## src/rtl/fp32_add_reg.sv

```systemverilog
//------------------------------------------------------------------------------
// Module   : fp32_add_reg
// Purpose  : binary32 adder (round-to-nearest-even) with one output register.
// Revision : 1.0
//------------------------------------------------------------------------------
`default_nettype none

module fp32_add_reg (
    input  logic        clk,
    input  logic        rst_n,
    input  logic        in_valid,
    input  logic [31:0] number_A,
    input  logic [31:0] number_B,
    output logic        out_valid,
    output logic        sign,
    output logic [7:0]  exp,
    output logic [22:0] mantis
);

    localparam logic [31:0] QNAN = 32'h7FC0_0000;

    logic        a_nan, b_nan, a_inf, b_inf, swap, ovf, rnd_inc;
    logic [31:0] big, sml, res;
    logic [7:0]  big_e, sml_e, diff_e, lim, norm_sh;
    logic [4:0]  align_sh, lzc;
    logic [23:0] big_m, sml_m;
    logic [49:0] sml_ext;
    logic [26:0] big_27, sml_27, norm;
    logic [27:0] raw;
    logic [9:0]  norm_e, exp_pre;
    logic [31:0] packed_r;

    logic        sign_d, sign_q, out_valid_d, out_valid_q;
    logic [7:0]  exp_d, exp_q;
    logic [22:0] mantis_d, mantis_q;

    always_comb begin
        a_nan = (number_A[30:23] == 8'hFF) && (number_A[22:0] != 23'd0);
        b_nan = (number_B[30:23] == 8'hFF) && (number_B[22:0] != 23'd0);
        a_inf = (number_A[30:23] == 8'hFF) && (number_A[22:0] == 23'd0);
        b_inf = (number_B[30:23] == 8'hFF) && (number_B[22:0] == 23'd0);

        // Larger magnitude first; equal magnitudes keep A so results stay symmetric.
        swap  = number_B[30:0] > number_A[30:0];
        big   = swap ? number_B : number_A;
        sml   = swap ? number_A : number_B;
        big_e = (big[30:23] == 8'd0) ? 8'd1 : big[30:23];
        sml_e = (sml[30:23] == 8'd0) ? 8'd1 : sml[30:23];
        big_m = {(big[30:23] != 8'd0), big[22:0]};
        sml_m = {(sml[30:23] != 8'd0), sml[22:0]};

        diff_e   = big_e - sml_e;
        align_sh = (diff_e > 8'd26) ? 5'd26 : diff_e[4:0];
        sml_ext  = {sml_m, 26'd0} >> align_sh;
        // Layout: [26:3] significand, [2] guard, [1] round, [0] sticky.
        sml_27   = {sml_ext[49:24], |sml_ext[23:0]};
        big_27   = {big_m, 3'b000};

        if (big[31] == sml[31])
            raw = {1'b0, big_27} + {1'b0, sml_27};
        else
            raw = {1'b0, big_27} - {1'b0, sml_27};

        lzc = 5'd27;
        for (int i = 0; i < 27; i++) begin
            if (raw[i])
                lzc = 5'(26 - i);
        end

        lim     = big_e - 8'd1;
        norm_sh = 8'd0;
        if (raw[27]) begin
            norm   = {raw[27:2], raw[1] | raw[0]};
            norm_e = {2'd0, big_e} + 10'd1;
        end else begin
            // Stop the left shift at exponent 1; anything smaller stays subnormal.
            norm_sh = ({3'd0, lzc} < lim) ? {3'd0, lzc} : lim;
            norm    = raw[26:0] << norm_sh;
            norm_e  = {2'd0, big_e} - {2'd0, norm_sh};
        end

        exp_pre  = norm[26] ? norm_e : 10'd0;
        rnd_inc  = norm[2] & (norm[1] | norm[0] | norm[3]);
        // Mantissa carry ripples into the exponent field, covering renormalize and subnormal->normal.
        packed_r = {exp_pre[8:0], norm[25:3]} + {31'd0, rnd_inc};
        ovf      = (exp_pre >= 10'd255) || (packed_r[31:23] >= 9'd255);

        if (raw == 28'd0)
            res = {number_A[31] & number_B[31], 31'd0};
        else if (ovf)
            res = {big[31], 8'hFF, 23'd0};
        else
            res = {big[31], packed_r[30:0]};

        if (a_nan || b_nan || (a_inf && b_inf && (number_A[31] != number_B[31])))
            res = QNAN;
        else if (a_inf)
            res = {number_A[31], 8'hFF, 23'd0};
        else if (b_inf)
            res = {number_B[31], 8'hFF, 23'd0};

        sign_d      = res[31];
        exp_d       = res[30:23];
        mantis_d    = res[22:0];
        out_valid_d = in_valid;
    end

    always_ff @(posedge clk or negedge rst_n) begin
        if (!rst_n) begin
            sign_q      <= 1'b0;
            exp_q       <= 8'd0;
            mantis_q    <= 23'd0;
            out_valid_q <= 1'b0;
        end else begin
            sign_q      <= sign_d;
            exp_q       <= exp_d;
            mantis_q    <= mantis_d;
            out_valid_q <= out_valid_d;
        end
    end

    assign sign      = sign_q;
    assign exp       = exp_q;
    assign mantis    = mantis_q;
    assign out_valid = out_valid_q;

endmodule

`default_nettype wire

```

## config.mk

```make
export PLATFORM = asap7
export DESIGN_NAME = fp32_add_reg
export DESIGN_NICKNAME = d
export VERILOG_FILES = /design/src/rtl/fp32_add_reg.sv
export SDC_FILE = /design/constraint.sdc
export NUM_CORES = 1
export LEC_CHECK = 0
export BUFFER_PORTS_ARGS = -buffer_cell BUFx2_ASAP7_75t_R
export CAP_MARGIN = 15
export CORE_MARGIN = 3
export CORE_UTILIZATION = 40
export CORNER = WC
export CTS_CLUSTER_SIZE = 28
export DETAILED_ROUTE_END_ITERATION = 12
export GPL_TIMING_DRIVEN = 1
export PLACE_DENSITY = 0.63
export SLEW_MARGIN = 20
export SYNTH_ARGS = -nofsm -noshare
export SYNTH_HDL_FRONTEND = slang
export SYNTH_SLANG_ARGS = --single-unit
```

## constraint.sdc

```tcl
# times in ps, capacitances in fF
create_clock -name clk -period 9030 [get_ports clk]
set_clock_uncertainty 5 [all_clocks]
set_input_delay 1806 -clock clk [delete_from_list [all_inputs] [get_ports clk]]
set_output_delay 1806 -clock clk [all_outputs]
set_load 2 [all_outputs]
```

## asap7_excerpts/config.mk

```make
# From asap7/config.mk (excerpt)
# A value set with ?= is a default, which the design's own settings replace.
export DONT_USE_CELLS          = *x1p*_ASAP7* *xp*_ASAP7*
export DONT_USE_CELLS          += SDF* ICG*
export IO_PLACER_H             ?= M4
export IO_PLACER_V             ?= M5
export MIN_ROUTING_LAYER       ?= M2
export MIN_CLK_ROUTING_LAYER   ?= M4
export MAX_ROUTING_LAYER       ?= M7
```

## asap7_excerpts/tech.lef

```lef
# From asap7/lef/asap7_tech_1x_201209.lef (excerpt)
LAYER M2
  TYPE ROUTING ;
  DIRECTION HORIZONTAL ;
  WIDTH 0.018 ;
  PITCH 0.045 0.036 ;
END M2
LAYER M3
  TYPE ROUTING ;
  DIRECTION VERTICAL ;
  PITCH 0.036 ;
  WIDTH 0.018 ;
END M3
LAYER M4
  TYPE ROUTING ;
  DIRECTION HORIZONTAL ;
  PITCH 0.048 ;
  WIDTH 0.024 ;
END M4
LAYER M5
  TYPE ROUTING ;
  DIRECTION VERTICAL ;
  PITCH 0.048 ;
  WIDTH 0.024 ;
END M5
LAYER M6
  TYPE ROUTING ;
  DIRECTION HORIZONTAL ;
  PITCH 0.064 ;
  WIDTH 0.032 ;
END M6
LAYER M7
  TYPE ROUTING ;
  DIRECTION VERTICAL ;
  PITCH 0.064 ;
  WIDTH 0.032 ;
  TYPE ROUTING ;
  DIRECTION VERTICAL ;
END M7
# From asap7/lef/asap7sc7p5t_28_R_1x_220121a.lef (excerpt)
SITE asap7sc7p5t
  CLASS CORE ;
  SIZE 0.054 BY 0.270 ;
END asap7sc7p5t
```

## asap7_excerpts/setRC.tcl

```tcl
# From asap7/setRC.tcl (excerpt)
# kohm/um and fF/um, for estimates until the routed wires are extracted.
set_layer_rc -layer M2 -resistance 4.62311E-02 -capacitance 1.84542E-01
set_layer_rc -layer M3 -resistance 3.63251E-02 -capacitance 1.53955E-01
set_layer_rc -layer M4 -resistance 2.03083E-02 -capacitance 1.89434E-01
set_layer_rc -layer M5 -resistance 1.93005E-02 -capacitance 1.71593E-01
set_layer_rc -layer M6 -resistance 1.18619E-02 -capacitance 1.76146E-01
set_layer_rc -layer M7 -resistance 1.25311E-02 -capacitance 1.47030E-01
set_wire_rc -signal -resistance 3.23151E-02 -capacitance 1.73323E-01
set_wire_rc -clock -resistance 5.13971E-02 -capacitance 1.44549E-01
```

## asap7_excerpts/cells.lib

```liberty
/* Parts of the Liberty data used for synthesis and timing (excerpt, values as in the source). It
   holds, for a selection of cell families, the type with the most total area after synthesis (run
   1). Some cells of the worst setup path after layout (run 1) are included. Some of that path's
   arcs have their delay table, with only the index points near the path's slews and loads. The
   other tables are samples, cut to their first index points. All files have the units and
   conditions of the first. Other cells, attributes and tables are omitted. */
/* asap7/lib/NLDM/asap7sc7p5t_AO_RVT_SS_nldm_211120.lib.gz */
library (asap7sc7p5t_AO_RVT_SS_nldm_211120) {
  delay_model : table_lookup;
  capacitive_load_unit (1,ff);
  leakage_power_unit : "1pW";
  time_unit : "1ps";
  voltage_unit : "1V";
  input_threshold_pct_fall : 50;
  input_threshold_pct_rise : 50;
  nom_temperature : 100;
  nom_voltage : 0.63;
  output_threshold_pct_fall : 50;
  output_threshold_pct_rise : 50;
  slew_lower_threshold_pct_fall : 10;
  slew_lower_threshold_pct_rise : 10;
  slew_upper_threshold_pct_fall : 90;
  slew_upper_threshold_pct_rise : 90;
  operating_conditions (PVT_0P63V_100C) {
    process : 1;
    temperature : 100;
    voltage : 0.63;
  }
  lu_table_template (delay_template_7x7_x1) {
    variable_1 : input_net_transition;
    variable_2 : total_output_net_capacitance;
  }
  power_lut_template (power_template_7x7_x1) {
    variable_1 : input_transition_time;
    variable_2 : total_output_net_capacitance;
  }
  cell (AO21x1_ASAP7_75t_R) {
    area : 0.08748;
    leakage_power () {
      value : 1595.57;
    }
    pin (Y) {
      direction : output;
      function : "(A1 * A2) + (B)";
      internal_power () {
        related_pin : "B";
        when : "(!A1 * !A2)";
        rise_power (power_template_7x7_x1) {
          index_1 ("5, 10");
          index_2 ("0.72, 1.44, 2.88");
          values ( \
            "0.0825674, 0.085276, 0.087346", \
            "0.0801757, 0.0829891, 0.0852547" \
          );
        }
      }
    }
    pin (A1) {
      direction : input;
      capacitance : 0.514506;
    }
    pin (A2) {
      direction : input;
      capacitance : 0.528252;
    }
    pin (B) {
      direction : input;
      capacitance : 0.529141;
    }
  }
  cell (AO31x2_ASAP7_75t_R) {
    area : 0.23328;
    pin (Y) {
      direction : output;
      function : "(A1 * A2 * A3) + (B)";
      timing () {
        related_pin : "A1";
        timing_sense : positive_unate;
        timing_type : combinational;
        cell_fall (delay_template_7x7_x1) {
          index_1 ("80, 160, 320");
          index_2 ("5.76, 11.52, 23.04, 46.08");
          values ( \
            "54.3097, 69.0335, 97.1645, 152.983", \
            "62.9265, 77.8908, 106.257, 162.313", \
            "74.2959, 89.8191, 118.442, 174.397" \
          );
        }
      }
    }
    pin (A1) {
      direction : input;
      capacitance : 1.02485;
    }
    pin (A2) {
      direction : input;
      capacitance : 0.952211;
    }
    pin (A3) {
      direction : input;
      capacitance : 0.942882;
    }
    pin (B) {
      direction : input;
      capacitance : 0.85922;
    }
  }
}
/* asap7/lib/NLDM/asap7sc7p5t_OA_RVT_SS_nldm_211120.lib.gz */
library (asap7sc7p5t_OA_RVT_SS_nldm_211120) {
  lu_table_template (delay_template_7x7_x1) {
    variable_1 : input_net_transition;
    variable_2 : total_output_net_capacitance;
  }
  cell (OA31x2_ASAP7_75t_R) {
    area : 0.2187;
    pin (Y) {
      direction : output;
      function : "(A1 * B1) + (A2 * B1) + (A3 * B1)";
      timing () {
        related_pin : "A3";
        timing_sense : positive_unate;
        timing_type : combinational;
        cell_fall (delay_template_7x7_x1) {
          index_1 ("20, 40");
          index_2 ("5.76, 11.52, 23.04, 46.08");
          values ( \
            "54.3112, 69.5611, 98.0392, 153.995", \
            "59.6839, 74.954, 103.417, 159.371" \
          );
        }
      }
    }
    pin (A1) {
      direction : input;
      capacitance : 0.82115;
    }
    pin (A2) {
      direction : input;
      capacitance : 0.825409;
    }
    pin (A3) {
      direction : input;
      capacitance : 1.00409;
    }
    pin (B1) {
      direction : input;
      capacitance : 0.466158;
    }
  }
}
/* asap7/lib/NLDM/asap7sc7p5t_SEQ_RVT_SS_nldm_220123.lib */
library (asap7sc7p5t_SEQ_RVT_SS_nldm_220123) {
  cell (DFFASRHQNx1_ASAP7_75t_R) {
    area : 0.37908;
    leakage_power () {
      value : 4004.39;
    }
    pin (QN) {
      direction : output;
      function : "IQN";
    }
    pin (CLK) {
      direction : input;
      capacitance : 0.433982;
    }
    pin (D) {
      direction : input;
      capacitance : 0.527811;
    }
    pin (RESETN) {
      direction : input;
      capacitance : 0.704025;
    }
    pin (SETN) {
      direction : input;
      capacitance : 1.02641;
    }
    ff (IQN,IQNN) {
      clear : "!SETN";
      clocked_on : "CLK";
      next_state : "!D";
      preset : "!RESETN";
    }
  }
}
/* asap7/lib/NLDM/asap7sc7p5t_SIMPLE_RVT_SS_nldm_211120.lib.gz */
library (asap7sc7p5t_SIMPLE_RVT_SS_nldm_211120) {
  lu_table_template (delay_template_7x7_x1) {
    variable_1 : input_net_transition;
    variable_2 : total_output_net_capacitance;
  }
  cell (AND2x2_ASAP7_75t_R) {
    area : 0.08748;
    leakage_power () {
      value : 2258.46;
    }
    pin (Y) {
      direction : output;
      function : "(A * B)";
    }
    pin (A) {
      direction : input;
      capacitance : 0.447496;
    }
    pin (B) {
      direction : input;
      capacitance : 0.490388;
    }
  }
  cell (AND5x1_ASAP7_75t_R) {
    area : 0.11664;
    pin (Y) {
      direction : output;
      function : "(A * B * C * D * E)";
      timing () {
        related_pin : "B";
        timing_sense : positive_unate;
        timing_type : combinational;
        cell_rise (delay_template_7x7_x1) {
          index_1 ("10, 20, 40");
          index_2 ("5.76, 11.52");
          values ( \
            "88.1999, 125.965", \
            "90.4153, 128.225", \
            "95.0646, 132.838" \
          );
        }
      }
    }
    pin (A) {
      direction : input;
      capacitance : 0.481024;
    }
    pin (B) {
      direction : input;
      capacitance : 0.433086;
    }
    pin (C) {
      direction : input;
      capacitance : 0.431762;
    }
    pin (D) {
      direction : input;
      capacitance : 0.431474;
    }
    pin (E) {
      direction : input;
      capacitance : 0.469494;
    }
  }
  cell (NAND2x1_ASAP7_75t_R) {
    area : 0.08748;
    leakage_power () {
      value : 1019.9;
    }
    pin (Y) {
      direction : output;
      function : "(!A) + (!B)";
    }
    pin (A) {
      direction : input;
      capacitance : 0.924899;
    }
    pin (B) {
      direction : input;
      capacitance : 0.924444;
    }
  }
  cell (OR4x1_ASAP7_75t_R) {
    area : 0.10206;
    pin (Y) {
      direction : output;
      function : "(A) + (B) + (C) + (D)";
      timing () {
        related_pin : "A";
        timing_sense : positive_unate;
        timing_type : combinational;
        cell_fall (delay_template_7x7_x1) {
          index_1 ("80, 160, 320");
          index_2 ("0.72, 1.44, 2.88");
          values ( \
            "67.2633, 73.7112, 83.9587", \
            "81.4114, 87.9599, 98.5347", \
            "102.339, 109.308, 120.295" \
          );
        }
      }
    }
    pin (A) {
      direction : input;
      capacitance : 0.553988;
    }
    pin (B) {
      direction : input;
      capacitance : 0.50988;
    }
    pin (C) {
      direction : input;
      capacitance : 0.505853;
    }
    pin (D) {
      direction : input;
      capacitance : 0.524946;
    }
  }
  cell (XNOR2x2_ASAP7_75t_R) {
    area : 0.16038;
    leakage_power () {
      value : 3279.96;
    }
    pin (Y) {
      direction : output;
      function : "(A * B) + (!A * !B)";
    }
    pin (A) {
      direction : input;
      capacitance : 0.902191;
    }
    pin (B) {
      direction : input;
      capacitance : 0.858791;
    }
  }
}
```

Word level (Yosys, flattened, before mapping)
Cells that the tools add are included.
{ "totals": {"input_bits": 67, "word_cells": 88, "register_bits": 33} }
{ "classes": {"shift": 2, "n_reduce_logical": 19, "mux": 42, "bitwise": 5, "add_sub_neg": 7, "n_eq_ne": 4, "n_lt_le_gt_ge": 5} }
{ "ops": {"columns": ["cell", "n"], "rows": [
  ["two-way mux 32 bit", 6],
  ["two-way mux 5 bit", 27],
  [">> shifter 50 x 5 -> 50 bit", 1],
  ["zero test 23 bit", 2],
  ["nonzero test 23 bit", 2],
  ["adder 32 x 1 -> 32 bit", 1],
  ["greater-than comparator 31 bit", 1],
  ["two-way mux 31 bit", 1],
  ["adder 27 x 27 -> 28 bit", 1],
  ["zero test 28 bit", 1],
  ["two-way mux 28 bit", 1],
  ["subtractor 27 x 27 -> 28 bit", 1],
  ["two-way mux 27 bit", 1],
  ["left shift 27 x 8 -> 27 bit", 1],
  ["two-way mux 8 bit", 3],
  ["OR reduction 24 bit", 1],
  ["two-way mux 10 bit", 2],
  ["== test 8 bit (second input constant)", 2],
  ["zero test 8 bit", 2],
  ["nonzero test 8 bit", 2],
  [">= comparator 10 x 8 -> 1 bit (second input constant)", 1],
  ["adder 8 x 1 -> 9 bit (second input constant)", 1],
  [">= comparator 9 x 8 -> 1 bit (second input constant)", 1],
  ["subtractor 8 x 8 -> 9 bit", 1],
  ["other kinds (11)", 21]
]} }

Longest topological paths before layout
Gate-level depths: netlist (run 1).
{ "logic_depth": {"depth_word": 53, "mapped_depth": 55} }

Worst setup path before layout (run 1)
Ideal clock, no wire load.
{ "synth_timing": {"path_type": "input to register", "from": "input port number_B[25]", "to": "register mantis_q[10], in the netlist mantis[10]", "required_ps": 9014.1, "path_slack_ps": 4641.7, "arrival_time_ps": 4372.4, "cell_stages": 52, "path_cell_list": "BUFx3 -> XNOR2x2 -> AND2x2 -> AND3x1 -> NAND2x1 -> OA211x2 -> OA21x2 -> OR4x1 -> AO222x2 -> OA21x2 -> BUFx6f -> OA211x2 -> BUFx3 -> OR3x1 -> AO32x1 -> OR4x1 -> BUFx3 -> AOI221x1 -> [... 16 more ...] -> AOI22x1 -> NAND2x2 -> INVx2 -> BUFx2 -> BUFx2 -> FAx1 -> OR4x1 -> AO21x1 -> AOI21x1 -> AND5x1 -> OA21x2 -> AND5x1 -> AND5x1 -> XNOR2x2 -> OR3x1 -> OA31x2 -> OA211x2 -> BUFx3"} }
{ "synth_via": {"elab_chain_cells": 53, "elab_cells_between_ends": 75, "cone_classes": "add/sub: 7; order compare: 5; eq/ne: 2; shift: 2; mux: 42; bitwise: 4; reduce/logical: 13"} }
{ "synth_rtl": {"columns": ["item", "line_no", "text"], "rows": [
  ["from (decl)", "13", "input logic [31:0] number_B,"],
  ["greater-than comparator 31 bit", "44", "swap = number_B[30:0] > number_A[30:0];"],
  ["two-way mux 32 bit, on equally long branches", "45, 46", null],
  ["zero test 8 bit, on equally long branches", "47, 48", null],
  ["two-way mux 8 bit, on equally long branches", "47, 48", null],
  ["subtractor 8 bit", "52", "diff_e = big_e - sml_e;"],
  ["greater-than comparator 8 x 5 -> 1 bit", "53", "align_sh = (diff_e > 8'd26) ? 5'd26 : diff_e[4:0];"],
  ["two-way mux 5 bit", "53", null],
  [">> shifter 50 x 5 -> 50 bit", "54", "sml_ext = {sml_m, 26'd0} >> align_sh;"],
  ["[... 38 more ...]", null, null],
  [">= comparator 9 x 8 -> 1 bit", "86", "ovf = (exp_pre >= 10'd255) || (packed_r[31:23] >= 9'd255);"],
  ["logical OR 1 bit", "86", null],
  ["two-way mux 31 bit", "90", "else if (ovf)"],
  ["two-way mux 32 bit", "88", "if (raw == 28'd0)"],
  ["two-way mux 32 bit", "99", "else if (b_inf)"],
  ["two-way mux 32 bit", "97", "else if (a_inf)"],
  ["two-way mux 32 bit (*)", "95", "if (a_nan || b_nan || (a_inf && b_inf && (number_A[31] != number_B[31])))"],
  ["net res[10]", "23", "logic [31:0] big, sml, res;"],
  ["to (signal assigned)", "117", "mantis_q <= mantis_d;"],
  ["to (decl)", "35", "logic [22:0] mantis_d, mantis_q;"]
]} }
Mark *: on every way through the listed nets, which the timed path passes. The rest lies on a longest branch.

Worst setup path after layout (run 1)
{ "layout_timing": {"from": "input port number_A[28]", "to": "register mantis_q[7], in the netlist mantis[7]"} }
{ "layout_via": {"elab_chain_cells": 53, "elab_cells_between_ends": 75, "cone_classes": "add/sub: 7; order compare: 5; eq/ne: 2; shift: 2; mux: 42; bitwise: 4; reduce/logical: 13"} }
{ "layout_rtl": {"columns": ["item", "line_no", "text"], "rows": [
  ["from (decl)", "12", "input logic [31:0] number_A,"],
  ["greater-than comparator 31 bit", "44", null],
  ["two-way mux 32 bit, on equally long branches", "45, 46", null],
  ["zero test 8 bit, on equally long branches", "47, 48", null],
  ["two-way mux 8 bit, on equally long branches", "47, 48", null],
  ["subtractor 8 bit", "52", null],
  ["greater-than comparator 8 x 5 -> 1 bit", "53", null],
  ["two-way mux 5 bit", "53", null],
  [">> shifter 50 x 5 -> 50 bit", "54", null],
  ["[... 37 more ...]", null, null],
  ["adder 32 x 1 -> 32 bit", "85", "packed_r = {exp_pre[8:0], norm[25:3]} + {31'd0, rnd_inc};"],
  [">= comparator 9 x 8 -> 1 bit", "86", null],
  ["logical OR 1 bit", "86", null],
  ["two-way mux 31 bit", "90", null],
  ["two-way mux 32 bit", "88", null],
  ["two-way mux 32 bit", "99", null],
  ["two-way mux 32 bit", "97", null],
  ["two-way mux 32 bit (*)", "95", null]
]} }
Every way passes the cells marked *; elsewhere a longest branch is shown, timed or not.

The excerpt's cells in the synthesized netlist (run 1)
{ "synth_cell_usage": {"columns": ["cell_type", "n", "total_area_um2"], "rows": [
  ["AO21x1", 200, 17.496],
  ["AND2x2", 178, 15.571],
  ["XNOR2x2", 85, 13.632],
  ["DFFASRHQNx1", 33, 12.510],
  ["NAND2x1", 141, 12.335],
  ["OR4x1", 46, 4.695],
  ["AO31x2", 14, 3.266],
  ["AND5x1", 25, 2.916],
  ["OA31x2", 7, 1.531],
  ["types not in the excerpt (39)", 1439, 154.169],
  ["total", 2168, 238.121]
]} }

Slew, load and delay along the final worst setup path (run 1)
Extracted parasitics: loads include the wires, and delays are computed at the effective capacitance, not at the whole load.
{ "layout_path_start": {"path_type": "input to register", "port_arrival_ps": 1806.0} }
{ "layout_arcs": {"columns": ["cell_type", "pins", "edge_in_out", "wire_delay_in_ps", "in_slew_ps", "load_cap_fF", "cell_delay_ps"], "rows": [
  ["BUFx2", "A to Y", "rise to rise", 0.1, 0.3, 13.07, 58.5],
  ["XNOR2x2", "B to Y", "rise to fall", 5.7, 106.1, 1.21, 72.0],
  ["AND3x1", "C to Y", "fall to fall", 0.1, 18.6, 1.78, 32.8],
  ["AND2x2", "B to Y", "fall to fall", 0.1, 23.6, 2.78, 39.3],
  ["NAND2x1", "A to Y", "fall to rise", 0.2, 22.2, 2.41, 32.2],
  ["OA211x2", "A1 to Y", "rise to rise", 0.1, 45.7, 2.01, 52.6],
  ["OAI21x1", "B to Y", "rise to fall", 0.2, 26.8, 0.72, 17.9],
  ["BUFx2", "A to Y", "fall to fall", 0.1, 18.6, 27.30, 93.8],
  ["NAND2x1", "A to Y", "fall to rise", 5.7, 156.3, 7.19, 111.3],
  ["AOI211x1", "A2 to Y", "rise to fall", 0.9, 140.8, 3.21, 86.5],
  ["AO31x2", "A1 to Y", "fall to fall", 0.4, 99.5, 17.44, 84.3],
  ["OAI21x1", "A1 to Y", "fall to rise", 3.2, 100.4, 0.87, 35.8],
  ["[... 24 more ...]", null, null, null, null, null, null],
  ["FAx1", "B to CON", "rise to fall", 1.4, 209.6, 2.57, 94.7],
  ["OR4x1", "A to Y", "fall to fall", 0.0, 105.3, 2.50, 85.8],
  ["AO21x1", "A2 to Y", "fall to fall", 0.3, 43.0, 3.29, 53.5],
  ["AOI21x1", "A1 to Y", "fall to rise", 0.2, 41.6, 0.61, 20.7],
  ["AND5x1", "B to Y", "rise to rise", 0.1, 30.4, 1.69, 66.1],
  ["OA21x2", "B to Y", "rise to rise", 0.1, 38.0, 1.17, 38.6],
  ["AND5x1", "A to Y", "rise to rise", 0.1, 18.8, 1.23, 57.4],
  ["AND5x1", "D to Y", "rise to rise", 0.1, 31.9, 0.90, 64.6],
  ["XNOR2x2", "B to Y", "rise to fall", 0.1, 28.8, 1.73, 59.4],
  ["OR3x1", "A to Y", "fall to fall", 0.1, 20.3, 1.92, 51.7],
  ["OA31x2", "A3 to Y", "fall to fall", 0.3, 31.5, 12.81, 73.8],
  ["OA211x2", "B to Y", "fall to fall", 4.5, 81.3, 0.62, 76.8]
]} }
{ "layout_capture": {"arrival_time_ps": 5007.7, "required_ps": 9083.3, "path_slack_ps": 4075.6} }

==> results of run 1 <==
==> flip-flops by register name, indices dropped and copies added (netlist names) <==
register,flops
exp,8
out_valid,1
mantis,23
sign,1
==> where the power goes <==
group / internal (mW) / switching, mW
combinational: 0.0330 / 0.0429
sequential: 0.00540 / 0.000426
clock: 0.00224 / 0.00126
==> final cells by class <==
type | instances | area, sq um | area share [%]
well taps | 178 | 5.19 | 2.13
flip-flops and latches | 33 | 12.5 | 5.12
repair buffers | 124 | 9.11 | 3.73
clock inverters | 1 | 0.0875 | 0.0358
tie cells | 33 | 1.44 | 0.591
multi-input cells | 1856 | 209 | 85.5
clock buffers | 7 | 1.28 | 0.526
inverters | 133 | 5.85 | 2.39
==> cell usage after synthesis (all sizes together) (12+ instances only) <==
library cell	count
XOR2	26
NOR2	72
NAND3	18
OAI21	54
OA211	60
BUF	145
AOI211	29
AND5	25
OA21	111
OR2	58
MAJ	45
AO32	30
XNOR2	85
OAI22	16
AO21	201
AOI221	36
AOI22	35
INV	133
OR3	118
AO31	14
AO22	43
AND2	178
AO211	15
NAND2	142
AO221	60
AOI21	76
OR5	22
NOR3	29
OR4	46
OA22	12
AND4	34
AND3	145
DFFASRHQN	33
==> worst max-delay path, delay by kind of cell <==
kind	cells	cell delay, ps
AND/OR/NAND/NOR	17	1134
AO/OA/AOI/OAI	23	1329
XOR/XNOR	2	131
adder cells (fa/ha/maj)	1	95
buffers and inverters	5	464
==> final timing paths <==
| check | startpoint | to | slack (ps) | cells after the start |
|---|---|---|---|---|
| max | number_A[28] | mantis[7]$_DFF_PN0_ | 4076 | 48 |
| min | in_valid | out_valid$_DFF_PN0_ | 1734 | 1 |
| max in group asynchronous | rst_n | exp[6]$_DFF_PN0_ | 7198 | 1 |
| min in group asynchronous | rst_n | mantis[6]$_DFF_PN0_ | 1775 | 1 |
==> layer usage <==
layer	vias to the layer above	wire length (um)	share of wire [%]	global-route usage [%]
M1	8214	-	-	-
M2	12401	2510	33	20.0
M3	2012	3960	52	20.6
M4	250	912	12	2.02
M5	0	297	3.9	1.99
M6	0	0	0	0
M7	-	0	0	0
==> cells by family after synthesis <==
| kind of cell | Yosys count |
|---|---|
| adders and majority gates | 46 |
| AOI/OAI and AO/OA | 812 |
| xor gates and xnor gates | 111 |
| buffers and inverters | 278 |
| other | 1 |
| and+or+nand+nor | 887 |
| DFF | 33 |
==> impl_metrics.json, run 1 <==
{
  "final_cell_mix": "AO21x1, AND2x2, AND3x1",
  "cts_buffer_depth": 2,
  "fillers": 2935,
  "yosysTopAreaCell": "AO21x1",
  "whs_ps": 1734,
  "worstPathArrival_ps": 5008,
  "synthSimpleGateAreaFrac_pct": 35.1,
  "die_area_sq_um": 924,
  "grt_pass1_wl_mm": 11.2,
  "cts_buffers": 5,
  "diodes": 0,
  "leakage_nw": 2610,
  "max_freq_mhz": 202,
  "critPathRequiredTime_ps": 9083,
  "ctsHtreeMaxLevel": 2,
  "netlist_instances": 2168,
  "start_util_pct": 40.7,
  "final_nets": 2254,
  "slowest_stage": "NAND3x1",
  "path_class": "primary input to flip-flop",
  "grt-ovfl-total": 0,
  "vias": 22877,
  "critPathLaunchType": "primary input",
  "syn_avg_cell_area_sq_um": 0.110,
  "synth_comb_area_leader": "compound AO/OA/AOI/OAI gates",
  "ys.flop_type": "DFFASRHQNx1",
  "drtIter0Drc": 723,
  "synth_fa_ha_area_share_pct": 2.57,
  "postCtsSetupRepairBufs": 0,
  "drtPass1Iterations": 5,
  "fin_ws_ps": 4076,
  "dp.cells": 2353,
  "clock_sinks": 33,
  "post_cts_resized": 0,
  "place.gp.congestion": 0.648,
  "synth_xor_area_share_pct": 7.48,
  "synth_top_area_share_pct": 7.35,
  "synthDistinctLibCells": 48,
  "hold_viol_final": 0,
  "rsz0062_at_grt": "no",
  "fin_crit_sh_pct": 54.9,
  "rows": 89,
  "via_per_inst": 9.67,
  "synth-compound-area-share_pct": 42.5,
  "cts-root-buf": "BUFx8",
  "ys_seq_elements": 33,
  "p_total_mw": 0.0878,
  "layout_commonest_cell": "AO21x1",
  "place_worst_setup_slack_ps": 4077,
  "grt_pass1_vias": 19385,
  "slowest_delay_ps": 132,
  "clk_pin_slew_worst_paths_ps": 22,
  "post_drt_wl_per_cell_um": 3.25,
  "design_area_sq_um": 244,
  "fin_tns_setup_ps": 0,
  "syn_to_final_growth_pct": 2.53,
  "async_reset_ff_share_pct": 100,
  "tightest_slew_ps": 250,
  "grt_max_degree": 46,
  "slew_headroom_pct": 22.0,
  "utilization_pct": 41.7,
  "synth_area_sq_um": 238,
  "status": "complete, no violations",
  "crit_fanout": 42,
  "dieHeight_um": 30.4,
  "routed_wl_mm": 7.68,
  "post-dp-hpwl_mm": 6.20,
  "drive_gt1_share_pct": 34.8,
  "hold_path.class": "primary input to flip-flop",
  "slew_viol_final": 0,
  "min_period_ps": 4954,
  "core-area_sq_um": 585,
  "place_area_sq_um": 242,
  "port_buffers": 99,
  "synth_seq_area_share_pct": 5.25,
  "final_cells": 2365,
  "grt_usage_pct": 9.32,
  "cts_tree": "built",
  "vdd_ir_drop_max_uv": 110,
  "die_x_um": 30.4,
  "holdBufCountCts": 0,
  "drcViolationCount": 0,
  "ant_nets": 0,
  "synth.area.top_cells": "AO21x1, AND2x2, XNOR2x2, AND3x1, DFFASRHQNx1",
  "setup_viol": 0,
  "yosys_warnings": 1,
  "power_density_nw_per_um2": 359,
  "ioPinCount": 100,
  "maxCapViolCount": 0,
  "cp-end-kind": "flip-flop"
}
Note: power is estimated with default switching activity, not from simulation.
==> run 2: changes to the inputs <==
Settings changed: ABC_AREA from default to 1.
Clock period 9030 ps to 4810 ps, I/O delays scaled along.
==> impl_metrics.json, run 2 <==
{
  "status": "complete, no violations",
  "ys_seq_elements": 33,
  "cts_buffers": 5,
  "fin_crit_sh_pct": 84.7,
  "final_cell_mix": "INVx1, AOI21x1, NAND2x1",
  "largest_register_ffs": 23,
  "synth.most_common_cell": "INVx1",
  "max_freq_mhz": 245,
  "final_nets": 2482,
  "design_area_sq_um": 245,
  "syn_avg_cell_area_sq_um": 0.100,
  "via_per_inst": 7.31,
  "holdBufCountCts": 0,
  "post-dp-hpwl_mm": 5.05,
  "grt_usage_pct": 7.26,
  "post_cts_resized": 0,
  "yosysTopAreaCell": "AOI21x1",
  "dp.cells": 2579,
  "utilization_pct": 42.6,
  "place.gp.congestion": 0.614,
  "routed_wl_mm": 5.66,
  "place_area_sq_um": 243,
  "p_switching_mw": 0.0924,
  "synth_area_sq_um": 235,
  "dieHeight_um": 30.2,
  "worst-path-buf-inv": 10,
  "core-area_sq_um": 575,
  "path_class": "primary input to flip-flop",
  "power.share.combinational_pct": 88.9,
  "vdd_ir_drop_max_uv": 209,
  "clock_sinks": 33,
  "rows": 88,
  "rsz0062_at_grt": "no",
  "final_cells": 2591,
  "port_buffers": 99,
  "p_total_mw": 0.162,
  "fin_tns_setup_ps": 0,
  "whs_ps": 891,
  "leakage_nw": 2470,
  "post_drt_wl_per_cell_um": 2.19,
  "die_x_um": 30.2,
  "synthTopCellsByCount": "INVx1, AOI21x1, NAND2x1",
  "cts_buffer_depth": 2,
  "ioPinCount": 100,
  "cts-root-buf": "BUFx8",
  "cts_tree": "built",
  "fillers": 3074,
  "slowest_stage": "BUFx2",
  "slew_headroom_pct": 21.6,
  "layout_commonest_cell": "INVx1",
  "worstPathArrival_ps": 4100,
  "grt_pass1_vias": 17257,
  "start_util_pct": 40.9,
  "power_frac_seq_pct": 7.1,
  "min_period_ps": 4074,
  "hold_path.class": "primary input to flip-flop",
  "maxCapViolCount": 0,
  "ys.flop_type": "DFFASRHQNx1",
  "synth.area.top_cells": "AOI21x1, OAI21x1, NAND2x1, NOR2x1, INVx1",
  "tightest_slew_ps": 251,
  "netlist_instances": 2344,
  "yosys_warnings": 1,
  "diodes": 0,
  "slowest_delay_ps": 139,
  "ctsHtreeMaxLevel": 2,
  "place_worst_setup_slack_ps": 676,
  "grt-ovfl-total": 0,
  "grt_pass1_wl_mm": 8.94,
  "power_density_nw_per_um2": 663,
  "grt_max_degree": 80,
  "path_delay_family": "simple AND/OR/NAND/NOR gates",
  "synth_top_area_share_pct": 16.4,
  "drtIter0Drc": 238,
  "critPathLaunchType": "primary input",
  "hold_viol_final": 0,
  "synth_seq_area_share_pct": 5.32,
  "clk_pin_slew_worst_paths_ps": 20,
  "die_area_sq_um": 915,
  "setup_viol": 0,
  "drcViolationCount": 0,
  "syn_to_final_growth_pct": 4.10,
  "vias": 18932,
  "fin_ws_ps": 736,
  "synthDistinctLibCells": 42,
  "internal_power_mw": 0.0674,
  "crit_path_frequent_cell": "NOR2x1",
  "swShare_pct": 57.0,
  "crit_fanout": 53,
  "cp-end-kind": "flip-flop",
  "slew_viol_final": 0,
  "drtPass1Iterations": 4,
  "critPathRequiredTime_ps": 4835,
  "postCtsSetupRepairBufs": 0,
  "drive_gt1_share_pct": 18.3,
  "p_clk_share_pct": 4.0,
  "async_reset_ff_share_pct": 100,
  "ant_nets": 0
}
-- run 2: per-layer routing --
layer | wire [um] | vias up | global-route usage, %
M5 | 118 | 0 | 1.01
M1 | - | 7726 | -
M7 | 0 | - | 0
M6 | 0 | 0 | 0
M3 | 2940 | 804 | 15.8
M2 | 2150 | 10321 | 16.3
M4 | 456 | 81 | 1.59
-- run 2: final cells by class --
type,count,area [sq um],share of cell area (%)
Timing Repair Buffer,129,10.1,4.11
Clock buffer,8,1.43,0.584
Tie cell,33,1.44,0.590
Tap cell,176,5.13,2.10
Multi-Input combinational cell,1841,198,80.8
Sequential cell,33,12.5,5.11
Inverter,371,16.4,6.69
-- run 2: final timing paths --
| kind | start | to | slack, ps | cells after the start |
|---|---|---|---|---|
| worst max-delay path | number_B[29] | mantis[5]$_DFF_PN0_ | 736 | 69 |
| worst min-delay path | in_valid | out_valid$_DFF_PN0_ | 891 | 1 |
| max in group asynchronous | rst_n | mantis[0]$_DFF_PN0_ | 3829 | 1 |
| min in group asynchronous | rst_n | exp[3]$_DFF_PN0_ | 929 | 1 |
-- run 2: cell families (layout without fill, tap and decap cells) --
| group | Yosys count | in the layout | synth area share [%] |
|---|---|---|---|
| compound gates | 790 | 790 | 38.2 |
| xor+xnor | 109 | 109 | 7.45 |
| other cells | 1 | 33 | 0.0186 |
| buf+inv | 469 | 508 | 10.5 |
| simple gates | 937 | 937 | 38.1 |
| flops | 33 | 33 | 5.32 |
| fa+ha+maj | 5 | 5 | 0.310 |
-- run 2: power groups by stage --
stage                     combinational, mW  sequential [mW]  clock [mW]
after floorplan                       0.127           0.0116           0
after global placement                0.143           0.0116           0
after detailed placement              0.144           0.0117           0
after CTS                             0.144           0.0115     0.00665
after global routing                  0.152           0.0116     0.00687
final                                 0.144           0.0115     0.00656
==> run 3: changes to the inputs <==
Settings changed: PLACE_DENSITY 0.63 to 0.65.
Clock period 4810 ps to 3500 ps, I/O delays scaled along.
==> impl_metrics.json, run 3 (synthesis gave the netlist of run 2 again) <==
{
  "leakage_nw": 2520,
  "min_period_ps": 3379,
  "path_class": "primary input to flip-flop",
  "cts_buffers": 5,
  "place.gp.congestion": 0.619,
  "slowest_delay_ps": 93,
  "max_freq_mhz": 296,
  "routed_wl_mm": 5.80,
  "critPathRequiredTime_ps": 3527,
  "slew_headroom_pct": 21.6,
  "hold_path.class": "primary input to flip-flop",
  "critical_path_cell_count": 70,
  "diodes": 0,
  "cts_buffer_depth": 2,
  "tightest_slew_ps": 251,
  "hold_viol_final": 0,
  "rows": 88,
  "start_util_pct": 40.9,
  "regArea_sq_um": 12.5,
  "whs_ps": 630,
  "holdBufCountCts": 0,
  "ctsHtreeMaxLevel": 2,
  "drtPass1Iterations": 5,
  "drcViolationCount": 0,
  "place_area_sq_um": 244,
  "grt_pass1_wl_mm": 9.08,
  "fillers": 3003,
  "path_delay_family": "simple AND/OR/NAND/NOR gates",
  "cts-root-buf": "BUFx8",
  "crit_fanout": 53,
  "post-dp-hpwl_mm": 5.14,
  "die_area_sq_um": 915,
  "dieHeight_um": 30.2,
  "design_area_sq_um": 247,
  "clk_pin_slew_worst_paths_ps": 21,
  "fin_crit_sh_pct": 96.5,
  "drtIter0Drc": 243,
  "layout_commonest_cell": "INVx1",
  "grt_usage_pct": 7.36,
  "cts_tree": "built",
  "vias": 19210,
  "crit_path_frequent_cell": "NAND2x1",
  "core-area_sq_um": 575,
  "syn_to_final_growth_pct": 4.85,
  "worst-path-buf-inv": 12,
  "drive_gt1_share_pct": 18.9,
  "critPathLaunchType": "primary input",
  "clock_sinks": 33,
  "final_cell_mix": "INVx1, AOI21x1, NAND2x1",
  "multi_input_area_sq_um": 198,
  "power_density_nw_per_um2": 905,
  "ioPinCount": 100,
  "die_x_um": 30.2,
  "cp-end-kind": "flip-flop",
  "ant_nets": 0,
  "post_drt_wl_per_cell_um": 2.22,
  "largest_register_ffs": 23,
  "grt_max_degree": 57,
  "grt-ovfl-total": 0,
  "grt_pass1_vias": 17459,
  "worstPathArrival_ps": 3405,
  "port_buffers": 99,
  "vdd_ir_drop_max_uv": 307,
  "hold_path_depth": 1,
  "maxCapViolCount": 0,
  "setup_viol": 0,
  "final_nets": 2499,
  "status": "complete, no violations",
  "slew_viol_final": 0,
  "slowest_stage": "BUFx4",
  "via_per_inst": 7.37
}
==> run 3: cell types whose count changed in the layout (fill, tap and decap cells not counted), moves of 2 or more <==
cell,change
BUFx5,+3
BUFx6f,+5
BUFx4,+2
BUFx3,+6
BUFx10,-3
BUFx2,+3
BUFx12f,+2
==> run 3: through the flow <==
step	util, %	TNS (ps)	power [mW]	worst slack (ps)	cells
5_1_grt	42.9	-28.4	0.234	-4.44	2608
3_5_place_dp	42.4	-750	0.214	-36.2	2589
2_1_floorplan	-	0	0.189	387	2376
4_1_cts	42.7	0	0.223	33.8	2597
3_3_place_gp	42.4	0	0.212	14.3	2589
6_report	42.9	0	0.223	121	2608
==> run 3: cell type report <==
cell class	instances	share of cell area, %
multi-input cells	1841	80.2
inverters	371	6.65
flip-flops and latches	33	5.07
repair buffers	146	4.82
well taps	176	2.08
tie cells	33	0.585
clock buffers	8	0.550
==> run 3: final timing paths <==
path / startpoint / end / slack, ps
max in group asynchronous: rst_n / mantis[12]$_DFF_PN0_ / 2782
worst min-delay path: in_valid / out_valid$_DFF_PN0_ / 630
worst max-delay path: number_B[29] / mantis[6]$_DFF_PN0_ / 121
min in group asynchronous: rst_n / out_valid$_DFF_PN0_ / 665
==> run 3: report_power, final <==
group	switching (mW)	internal, mW	total (mW)
clock network	0.00273	0.00586	0.00861
registers	0.000987	0.0147	0.0157
logic	0.124	0.0719	0.199
==> run 3: per-layer routing <==
layer	global-route usage [%]	routed length, um	vias up	part of all wire [%]
M1	-	-	7763	-
M2	16.6	2140	10451	37
M3	16.0	3000	928	52
M4	1.59	557	68	9.6
M5	0.933	104	0	1.8
M6	0	0	0	0
M7	0	0	-	0
==> run 3: what timing repair did <==
item	4_1_cts	5_1_grt
setup endpoints to repair	0	27
resized for setup	0	5
setup buffers	0	9
